### config.mk
export PLATFORM = asap7
export DESIGN_NAME = job_load_monitor_flat
export DESIGN_NICKNAME = d
export VERILOG_FILES = /design/src/rtl/job_load_monitor_pkg.sv /design/src/rtl/job_load_monitor_if.sv /design/src/rtl/job_load_monitor_ema.sv /design/src/rtl/job_load_monitor.sv /design/src/flat_wrapper.sv
export SDC_FILE = /design/constraint.sdc
export NUM_CORES = 1
export LEC_CHECK = 0
export ABC_CLOCK_PERIOD_IN_PS = 1220
export BUFFER_PORTS_ARGS = -buffer_cell BUFx2_ASAP7_75t_R
export CAP_MARGIN = 20
export CORE_UTILIZATION = 60
export CORNER = WC
export DETAILED_ROUTE_END_ITERATION = 12
export PLACE_DENSITY = 0.82
export SLEW_MARGIN = 20
export SYNTH_ARGS = -nofsm -noshare
export SYNTH_HDL_FRONTEND = slang
export SYNTH_SLANG_ARGS = --single-unit
### constraint.sdc
# times in ps, capacitances in fF
create_clock -name clk -period 1220 [get_ports clk]
set_clock_uncertainty 10 [all_clocks]
set_input_delay 122 -clock clk [delete_from_list [all_inputs] [get_ports clk]]
set_output_delay 122 -clock clk [all_outputs]
set_load 0.5 [all_outputs]
### src/rtl/job_load_monitor_pkg.sv
// Shared constants for the job-load monitor and the downstream DVFS controller.
// The occupancy width and thresholds must stay in step with dvfs_controller.
package job_load_monitor_pkg;

  localparam int OCC_W       = 8;
  localparam int THRESH_LOW  = 60;
  localparam int THRESH_HIGH = 128;

  typedef enum logic [1:0] {
    DVFS_LOW        = 2'b00,
    DVFS_NORMAL     = 2'b01,
    DVFS_HIGH       = 2'b10,
    DVFS_TRANSITION = 2'b11
  } dvfs_state_e;

endpackage

### src/rtl/job_load_monitor_if.sv
// Scheduler-side strobes in, smoothed load and status out.
// Handshake: push/pop/clear/hold are per-cycle strobes with no back-pressure; occ_valid is
// a one-cycle qualifier for job_queue_occupancy with no ready, so the consumer must sample it that cycle.
interface job_load_if
  import job_load_monitor_pkg::*;
#(
  parameter int DEPTH_W = 10
);
  logic               push;
  logic               pop;
  logic               clear;
  logic               hold;
  logic [OCC_W-1:0]   job_queue_occupancy;
  logic               occ_valid;
  logic [DEPTH_W-1:0] depth;
  logic               overflow_err;
  logic               underflow_err;

  modport master (
    output push, pop, clear, hold,
    input  job_queue_occupancy, occ_valid, depth, overflow_err, underflow_err
  );

  modport slave (
    input  push, pop, clear, hold,
    output job_queue_occupancy, occ_valid, depth, overflow_err, underflow_err
  );
endinterface

### src/rtl/job_load_monitor_ema.sv
// Exponential moving average of the queue depth, updated only on sample ticks.
// avg_step_o is the value avg would take on a tick, so the top can publish it on the same edge.
module load_ema_filter #(
  parameter int DEPTH_W   = 10,
  parameter int EMA_SHIFT = 2
) (
  input  logic               clk,
  input  logic               rst_n,
  input  logic               clear_i,
  input  logic               tick_i,
  input  logic [DEPTH_W-1:0] sample_i,
  output logic [DEPTH_W-1:0] avg_o,
  output logic [DEPTH_W-1:0] avg_step_o
);
  localparam int DW = DEPTH_W + 2;
  localparam logic signed [DW-1:0] MAX_S = {2'b00, {DEPTH_W{1'b1}}};
  localparam logic signed [DW-1:0] ONE_S = {{(DW-1){1'b0}}, 1'b1};

  logic [DEPTH_W-1:0]   avg_q, avg_d;
  logic signed [DW-1:0] diff, step, sum;

  always_comb begin
    diff = $signed({2'b00, sample_i}) - $signed({2'b00, avg_q});
    step = diff >>> EMA_SHIFT;
    // Floor division stalls a rising average just below the sample; nudge it the last step.
    if (diff != '0 && step == '0) step = ONE_S;
    sum = $signed({2'b00, avg_q}) + step;
    if (sum[DW-1])       avg_step_o = '0;
    else if (sum > MAX_S) avg_step_o = '1;
    else                  avg_step_o = sum[DEPTH_W-1:0];
  end

  always_comb begin
    avg_d = avg_q;
    if (clear_i)     avg_d = '0;
    else if (tick_i) avg_d = avg_step_o;
  end

  always_ff @(posedge clk or negedge rst_n) begin
    if (!rst_n) avg_q <= '0;
    else        avg_q <= avg_d;
  end

  assign avg_o = avg_q;
endmodule

### src/rtl/job_load_monitor.sv
// Tracks job-queue depth from push/pop strobes and publishes a periodically
// smoothed 8-bit load for the DVFS controller, deferring updates while it is busy.
module job_load_monitor
  import job_load_monitor_pkg::*;
#(
  parameter int DEPTH_W       = 10,
  parameter int SAMPLE_PERIOD = 64,
  parameter int EMA_SHIFT     = 2
) (
  input logic       clk,
  input logic       rst_n,
  job_load_if.slave mon_if
);
  localparam int TIMER_W = (SAMPLE_PERIOD > 1) ? $clog2(SAMPLE_PERIOD) : 1;
  localparam logic [TIMER_W-1:0] TIMER_LAST = TIMER_W'(SAMPLE_PERIOD - 1);
  localparam logic [DEPTH_W-1:0] MAX_DEPTH  = '1;

  logic [DEPTH_W-1:0] depth_q, depth_d;
  logic               ovf_q, ovf_d, unf_q, unf_d;
  logic [TIMER_W-1:0] timer_q, timer_d;
  logic [OCC_W-1:0]   occ_q, occ_d;
  logic               occ_valid_q, occ_valid_d;
  logic               pending_q, pending_d;
  logic               tick;
  logic [DEPTH_W-1:0] avg_q, avg_step;

  assign tick    = (timer_q == TIMER_LAST);
  assign timer_d = tick ? '0 : timer_q + TIMER_W'(1);

  load_ema_filter #(
    .DEPTH_W   (DEPTH_W),
    .EMA_SHIFT (EMA_SHIFT)
  ) u_ema (
    .clk        (clk),
    .rst_n      (rst_n),
    .clear_i    (mon_if.clear),
    .tick_i     (tick),
    .sample_i   (depth_q),
    .avg_o      (avg_q),
    .avg_step_o (avg_step)
  );

  // Simultaneous push and pop is a pass-through and never an error, even at the limits.
  always_comb begin
    depth_d = depth_q;
    ovf_d   = ovf_q;
    unf_d   = unf_q;
    if (mon_if.push && !mon_if.pop) begin
      if (depth_q == MAX_DEPTH) ovf_d   = 1'b1;
      else                      depth_d = depth_q + DEPTH_W'(1);
    end else if (mon_if.pop && !mon_if.push) begin
      if (depth_q == '0) unf_d   = 1'b1;
      else               depth_d = depth_q - DEPTH_W'(1);
    end
  end

  // A tick under hold is remembered and published on the first unheld cycle.
  always_comb begin
    occ_d       = occ_q;
    occ_valid_d = 1'b0;
    pending_d   = pending_q;
    if (tick) begin
      if (!mon_if.hold) begin
        occ_d       = avg_step[DEPTH_W-1 -: OCC_W];
        occ_valid_d = 1'b1;
        pending_d   = 1'b0;
      end else begin
        pending_d   = 1'b1;
      end
    end else if (pending_q && !mon_if.hold) begin
      occ_d       = avg_q[DEPTH_W-1 -: OCC_W];
      occ_valid_d = 1'b1;
      pending_d   = 1'b0;
    end
  end

  always_ff @(posedge clk or negedge rst_n) begin
    if (!rst_n) begin
      depth_q     <= '0;
      ovf_q       <= 1'b0;
      unf_q       <= 1'b0;
      timer_q     <= '0;
      occ_q       <= '0;
      occ_valid_q <= 1'b0;
      pending_q   <= 1'b0;
    end else if (mon_if.clear) begin
      depth_q     <= '0;
      ovf_q       <= 1'b0;
      unf_q       <= 1'b0;
      timer_q     <= '0;
      occ_q       <= '0;
      occ_valid_q <= 1'b0;
      pending_q   <= 1'b0;
    end else begin
      depth_q     <= depth_d;
      ovf_q       <= ovf_d;
      unf_q       <= unf_d;
      timer_q     <= timer_d;
      occ_q       <= occ_d;
      occ_valid_q <= occ_valid_d;
      pending_q   <= pending_d;
    end
  end

  assign mon_if.depth               = depth_q;
  assign mon_if.overflow_err        = ovf_q;
  assign mon_if.underflow_err       = unf_q;
  assign mon_if.job_queue_occupancy = occ_q;
  assign mon_if.occ_valid           = occ_valid_q;
endmodule

### src/flat_wrapper.sv
// flat-port wrapper written by rule: the top's interface ports become plain ports
module job_load_monitor_flat import job_load_monitor_pkg::*;
#(
  parameter int DEPTH_W       = 10,
  parameter int SAMPLE_PERIOD = 64,
  parameter int EMA_SHIFT     = 2
)
  (clk, rst_n, mon_if_push, mon_if_pop, mon_if_clear, mon_if_hold, mon_if_job_queue_occupancy, mon_if_occ_valid, mon_if_depth, mon_if_overflow_err, mon_if_underflow_err);
  job_load_if #(.DEPTH_W(DEPTH_W)) mon_if_i ();
  input logic clk;
  input logic rst_n;
  input wire logic [$bits(mon_if_i.push)-1:0] mon_if_push;
  input wire logic [$bits(mon_if_i.pop)-1:0] mon_if_pop;
  input wire logic [$bits(mon_if_i.clear)-1:0] mon_if_clear;
  input wire logic [$bits(mon_if_i.hold)-1:0] mon_if_hold;
  output wire logic [$bits(mon_if_i.job_queue_occupancy)-1:0] mon_if_job_queue_occupancy;
  output wire logic [$bits(mon_if_i.occ_valid)-1:0] mon_if_occ_valid;
  output wire logic [$bits(mon_if_i.depth)-1:0] mon_if_depth;
  output wire logic [$bits(mon_if_i.overflow_err)-1:0] mon_if_overflow_err;
  output wire logic [$bits(mon_if_i.underflow_err)-1:0] mon_if_underflow_err;
  assign mon_if_i.push = mon_if_push;
  assign mon_if_i.pop = mon_if_pop;
  assign mon_if_i.clear = mon_if_clear;
  assign mon_if_i.hold = mon_if_hold;
  assign mon_if_job_queue_occupancy = mon_if_i.job_queue_occupancy;
  assign mon_if_occ_valid = mon_if_i.occ_valid;
  assign mon_if_depth = mon_if_i.depth;
  assign mon_if_overflow_err = mon_if_i.overflow_err;
  assign mon_if_underflow_err = mon_if_i.underflow_err;
  job_load_monitor #(.DEPTH_W(DEPTH_W), .SAMPLE_PERIOD(SAMPLE_PERIOD), .EMA_SHIFT(EMA_SHIFT)) u_core (.clk(clk), .rst_n(rst_n), .mon_if(mon_if_i));
endmodule
==> flow_metrics.py, run 1 <==
metrics = {
    "clock_tree": {
        "cts_root_buffer": "BUFx2",
        "clkSlewWorstSetupHoldPaths_ps": 58,
        "clockBufferDepth": 2,
        "htreeDepth": 2,
        "cts_resized": 0,
        "cts_sinks": 38,
        "cts_buffers": 5,
        "clk_latency_ps": 81,
        "cts_tree": "done",
        "cts_setup_buffers": 0,
        "postCtsHoldBufs": 0,
    },
    "drt": {
        "vias": 3417,
        "drc": 0,
        "m2_length_um": 332,
        "routed-wl-m3_um": 433,
        "postRouteAntennaNets": 0,
        "wire_per_inst_um": 1.79,
        "drt_first_iter_violations": 77,
        "route.final.wire_length_um": 860,
        "drt-vias-per-instance": 7.12,
        "wl_m4_um": 72,
        "dr.pass1.iters": 4,
    },
    "run": {
        "cap_violations": 0,
    },
    "logic_synthesis": {
        "synth_warnings": 1,
        "synth_xor_xnor_area_share_pct": 12.3,
        "synth_common_cells": "38 x DFFASRHQNx1, 31 x AO21x1, 30 x INVx1, 27 x NAND2x1, 27 x XNOR2x2",
        "synth-seq-cells": 38,
        "synth_comb_area_leader": "simple AND/OR/NAND/NOR gates",
        "synthSimpleGateAreaFrac_pct": 22.9,
        "synthFlopType": "DFFASRHQNx1",
        "synth_compound_area_share_pct": 22.5,
        "synth_area_per_cell_um2": 0.132,
        "ys_seq_area_share_pct": 29.7,
        "synthCells": 367,
        "synthTopCellsByArea": "DFFASRHQNx1 30%, XNOR2x2 8.9%, AO21x1 5.6%, NAND2x1 4.9%, AND2x2 4.7%",
        "yosys.area.top_type_share_pct": 29.7,
        "yosysMostFrequentCell": "DFFASRHQNx1",
        "synth_area_um2": 48.6,
        "yosys.area.top_type": "DFFASRHQNx1",
        "synthDistinctLibCells": 42,
        "async_flop_share_pct": 100,
        "synthAdderAreaFrac_pct": 3.81,
    },
    "setup_path": {
        "worst_ep_required_time_ps": 1289,
        "cp.arrival_ps": 1116,
        "path_cells": "XNOR2x2, NAND2x1, AO21x1, AO21x1, XNOR2x2, OR5x1, NOR3x1, AOI21x1, OR2x2, FAx1, MAJx2, MAJx2, MAJx2, AO221x1, OA211x2, XNOR2x2, OR3x1, AO32x1",
        "cp-end-kind": "flip-flop",
        "critPathMaxStageDelay_ps": 161,
        "cp-start-kind": "flip-flop",
        "crit_slowest_cell": "DFFASRHQNx1",
        "cp_max_fo": 11,
        "crit_type": "reg -> reg",
    },
    "floorplan": {
        "die_w_um": 11.0,
        "die-area_um2": 121,
        "io_pins": 27,
        "die_h_um": 11.0,
        "fp-row-count": 33,
        "core-area_um2": 79.9,
        "start_util_pct": 60.8,
    },
    "layout": {
        "drive_above_1_share_pct": 34.8,
        "finalInstanceArea_um2": 52.8,
        "fillers": 474,
        "nets": 421,
        "instances_no_fill": 480,
        "area_growth_pct": 8.71,
        "n_antenna_cell": 0,
    },
    "timing": {
        "max-slew-margin-rel_pct": 27.9,
        "slew_viol_final": 0,
        "post-route-period-util_pct": 85.9,
        "hold_violations": 0,
        "fmax_mhz": 955,
        "grt_setup_unrepaired": "false",
        "worstMarginPinSlew_ps": 231,
        "setup_tns_ps": 0,
        "finalSetupViolCount": 0,
        "fin_crit_ps": 1048,
    },
    "placement": {
        "dp_cells": 472,
        "routabilityCongestion": 0.566,
        "dp_hpwl_um": 664,
        "placed_area_um2": 52.0,
        "numPortBuffers": 26,
    },
    "global_route": {
        "grt_start_max_net_pins": 21,
        "first_global_vias": 3017,
        "track_usage_pct": 8.75,
        "grt_remaining_overflow": 0,
        "grt_pass1_wl_mm": 1.40,
    },
    "power_and_ir_drop": {
        "ir_worst_vdd_v": 0.00150,
        "leakage_nw": 570,
        "power_mw": 0.170,
        "p_per_area_nw_per_um2": 3220,
    },
    "min_path": {
        "hp-class": "in -> async",
    },
    "status": {
        "status": "complete, no violations",
    },
}
## registers in the layout, indices dropped and copies added, names as in the netlist
name / count
u_core.mon_if.job_queue_occupancy: 8
u_core.mon_if.underflow_err: 1
u_core.u_ema.avg_o: 10
u_core.timer_q: 6
u_core.pending_q: 1
u_core.mon_if.depth: 10
u_core.mon_if.occ_valid: 1
u_core.mon_if.overflow_err: 1
## area by class of cell
class | count | area (um^2) | area share [%]
Multi-Input combinational cell | 266 | 29.9 | 56.6
Inverter | 36 | 1.76 | 3.34
Sequential cell | 38 | 14.4 | 27.3
Tap cell | 66 | 1.92 | 3.65
Clock buffer | 7 | 0.744 | 1.41
Timing Repair Buffer | 28 | 2.30 | 4.36
Clock inverter | 1 | 0.0875 | 0.166
Tie cell | 38 | 1.66 | 3.15
## final timing paths
kind                                                                          to  slack, ps                                              from  depth (start not counted)
worst min-delay path                          u_core.mon_if.depth[7]$_DFFE_PN0P_         17                                             rst_n                          1
worst max-delay path            u_core.mon_if.job_queue_occupancy[6]$_DFFE_PN0P_        172                u_core.mon_if.depth[3]$_DFFE_PN0P_                         18
min in group clk                         u_core.mon_if.underflow_err$_DFFE_PN0P_         66                                       mon_if_push                          3
worst min register to register  u_core.mon_if.job_queue_occupancy[1]$_DFFE_PN0P_         74  u_core.mon_if.job_queue_occupancy[1]$_DFFE_PN0P_                          1
max in group asynchronous       u_core.mon_if.job_queue_occupancy[1]$_DFFE_PN0P_       1093                                             rst_n                          2
worst max register to register  u_core.mon_if.job_queue_occupancy[6]$_DFFE_PN0P_        172                u_core.mon_if.depth[3]$_DFFE_PN0P_                         18
## worst max-delay path: cells and delay by family, from the launching register on
family / cells / cell delay, ps
AO/OA/AOI/OAI: 6 / 253
AND/OR/NAND/NOR: 5 / 223
XOR/XNOR: 3 / 203
adder cells (fa/ha/maj): 4 / 190
flip-flops: 1 / 161
## layout by cell type (no fill, tap or decap), types with 7 or more instances in the layout
cell	instances
AND2x2	26
OR2x2	8
XOR2x2	7
NOR2x1	9
OA21x2	9
MAJx2	11
INVx1	30
AO21x1	31
OAI21x1	16
DFFASRHQNx1	38
NAND2x1	27
TIEHIx1	38
AND3x1	21
XNOR2x2	27
OR3x1	11
OA211x2	10
BUFx2	31
## cells by family after synthesis
| logic type | after synthesis |
|---|---|
| XOR/XNOR | 37 |
| AO/OA/AOI/OAI | 95 |
| other | 1 |
| AND/OR/NAND/NOR | 121 |
| flip-flops | 38 |
| buffers and inverters | 62 |
| adder cells (fa/ha/maj) | 13 |
## power by group
group	switching, mW	total (mW)	internal [mW]
sequential	0.00946	0.0326	0.0230
combinational	0.0568	0.119	0.0619
clock	0.00978	0.0183	0.00847
total	0.0761	0.170	0.0934
## metrics by stage
stage,util (%),hold slack [ps],worst slack (ps)
2_1_floorplan,-,69.5,221
3_3_place_gp,64.5,72.0,203
3_5_place_dp,65.1,75.7,192
4_1_cts,66.1,16.8,182
5_1_grt,66.1,11.5,144
6_report,66.1,16.9,172
## per-layer routing
metal	up-vias	GRT usage [%]	part of all wire, %
M7	-	0	0
M6	0	0	0
M5	0	2.06	2.6
M4	24	2.02	8.4
M3	169	17.6	50
M2	1920	20.9	39
M1	1304	-	-
Power figures use the tool's default switching activity.
==> run 2: changes to the inputs <==
==> constraint.sdc (replaced) <==
# times in ps, capacitances in fF
create_clock -name clk -period 1220 [get_ports clk]
set_clock_uncertainty 10 [all_clocks]
set_input_delay 0 -clock clk [delete_from_list [all_inputs] [get_ports clk]]
set_output_delay 0 -clock clk [all_outputs]
set_load 0.5 [all_outputs]
==> run 2 against run 1 <==
Against the previous run: utilization is 1.3 points higher; hold slack got worse by 9.9 ps; sequential power about the same; via count rose by 1.5%; die area did not move; critical endpoint unchanged; largest power group unchanged.
==> flow_metrics.py, run 2 (same netlist as run 1, synthesis figures left out) <==
metrics = {
    "drt": {
        "drt-vias-per-instance": 7.02,
        "route.final.wire_length_um": 889,
        "m2_length_um": 334,
        "drc": 0,
        "wire_per_inst_um": 1.80,
        "postRouteAntennaNets": 0,
        "dr.pass1.iters": 4,
        "vias": 3468,
        "wl_m4_um": 80,
        "drt_first_iter_violations": 77,
        "routed-wl-m3_um": 451,
    },
    "layout": {
        "drive_above_1_share_pct": 36.9,
        "area_growth_pct": 10.8,
        "fillers": 465,
        "n_antenna_cell": 0,
        "final_common_cell": "BUFx2",
        "instances_no_fill": 494,
        "final_cell_mix": "45 x BUFx2, 38 x DFFASRHQNx1, 38 x TIEHIx1",
        "nets": 435,
    },
    "floorplan": {
        "start_util_pct": 60.8,
        "die-area_um2": 121,
        "io_pins": 27,
        "die_h_um": 11.0,
        "core-area_um2": 79.9,
        "fp-row-count": 33,
        "die_w_um": 11.0,
    },
    "min_path": {
        "hp-class": "in -> reg",
        "hp-start": "mon_if_pop",
    },
    "setup_path": {
        "cp-start-kind": "flip-flop",
        "crit_start": "u_core.mon_if.depth[3]$_DFFE_PN0P_",
        "reg2reg_from": "u_core.mon_if.depth[3]$_DFFE_PN0P_",
        "cp-end-kind": "flip-flop",
        "cp.arrival_ps": 1116,
        "cp_max_fo": 11,
        "worst_ep_required_time_ps": 1289,
        "crit_type": "reg -> reg",
    },
    "placement": {
        "numPortBuffers": 26,
        "dp_cells": 472,
        "dp_hpwl_um": 664,
        "routabilityCongestion": 0.566,
        "dp_slack_ps": 192,
    },
    "global_route": {
        "first_global_vias": 3084,
        "grt_start_max_net_pins": 21,
        "grt_pass1_wl_mm": 1.44,
        "track_usage_pct": 9.05,
        "grt_remaining_overflow": 0,
    },
    "timing": {
        "post-route-period-util_pct": 85.8,
        "setup_ws_ps": 173,
        "slew_viol_final": 0,
        "setup_tns_ps": 0,
        "hold_violations": 0,
        "fin_crit_ps": 1047,
        "grt_setup_unrepaired": "false",
        "max-slew-margin-rel_pct": 28.0,
        "fmax_mhz": 955,
        "worstMarginPinSlew_ps": 230,
        "finalSetupViolCount": 0,
    },
    "clock_tree": {
        "clkSlewWorstSetupHoldPaths_ps": 56,
        "cts_resized": 0,
        "cts_buffers": 5,
        "htreeDepth": 2,
        "clk_latency_ps": 81,
        "cts_root_buffer": "BUFx2",
        "cts_sinks": 38,
        "clockBufferDepth": 2,
        "cts_tree": "done",
    },
    "power_and_ir_drop": {
        "p_per_area_nw_per_um2": 3180,
        "ir_worst_vdd_v": 0.00150,
        "power_mw": 0.171,
        "leakage_nw": 586,
    },
    "status": {
        "status": "complete, no violations",
    },
    "run": {
        "cap_violations": 0,
    },
}
## run 2: cell count changes in the layout (fill, tap and decap cells not counted)
cell / change
BUFx2: +14
## run 2: per-stage QoR
stage	instance area [um^2]	hold slack, ps	utilization, %
3_5_place_dp	52.0	-4.80	65.1
6_report	53.8	6.94	67.4
4_1_cts	53.8	5.56	67.4
5_1_grt	53.8	3.51	67.4
2_1_floorplan	50.2	-38.2	-
3_3_place_gp	51.6	37.1	64.5
## run 2: layer usage
metal | GRT usage, % | up-vias | part of all wire (%)
M7 | 0 | - | 0
M6 | 0 | 0 | 0
M5 | 2.13 | 0 | 2.6
M4 | 2.12 | 26 | 9.0
M3 | 18.3 | 182 | 51
M2 | 21.5 | 1928 | 38
M1 | - | 1332 | -
## run 2: what timing repair did
item	in CTS	in global routing
hold endpoints to repair	58	0
setup buffers	0	0
hold buffers	14	0
## run 2: worst paths after layout
kind,cells past startpoint,end,slack [ps]
max,18,u_core.mon_if.job_queue_occupancy[6]$_DFFE_PN0P_,173
min,6,u_core.mon_if.underflow_err$_DFFE_PN0P_,7
max reg2reg,18,u_core.mon_if.job_queue_occupancy[6]$_DFFE_PN0P_,173
min reg2reg,1,u_core.mon_if.job_queue_occupancy[1]$_DFFE_PN0P_,74
max in group asynchronous,7,u_core.mon_if.job_queue_occupancy[1]$_DFFE_PN0P_,1098
min in group asynchronous,6,u_core.mon_if.depth[8]$_DFFE_PN0P_,9
## run 2: cell type report
cell class | count | area [um^2] | share of cell area, %
Tap cell | 66 | 1.92 | 3.58
Sequential cell | 38 | 14.4 | 26.8
Tie cell | 38 | 1.66 | 3.09
Timing Repair Buffer | 42 | 3.32 | 6.18
Inverter | 36 | 1.76 | 3.28
Clock buffer | 7 | 0.744 | 1.38
Multi-Input combinational cell | 266 | 29.9 | 55.6
Clock inverter | 1 | 0.0875 | 0.163
## run 2: critical path, cell delays in order, from the launching register on
cell	delay, ps
DFFASRHQNx1	160
XNOR2x2	85
NAND2x1	18
AO21x1	53
AO21x1	47
XNOR2x2	62
OR5x1	82
NOR3x1	30
AOI21x1	27
OR2x2	44
FAx1	51
MAJx2	60
MAJx2	39
MAJx2	39
AO221x1	40
OA211x2	40
XNOR2x2	56
OR3x1	49
AO32x1	47
## run 2: report_power, final
group	internal [mW]	total (mW)	leakage, nW	switching, mW
logic	0.0624	0.120	500	0.0571
clock network	0.00847	0.0184	13.7	0.00988
registers	0.0230	0.0326	72.2	0.00952
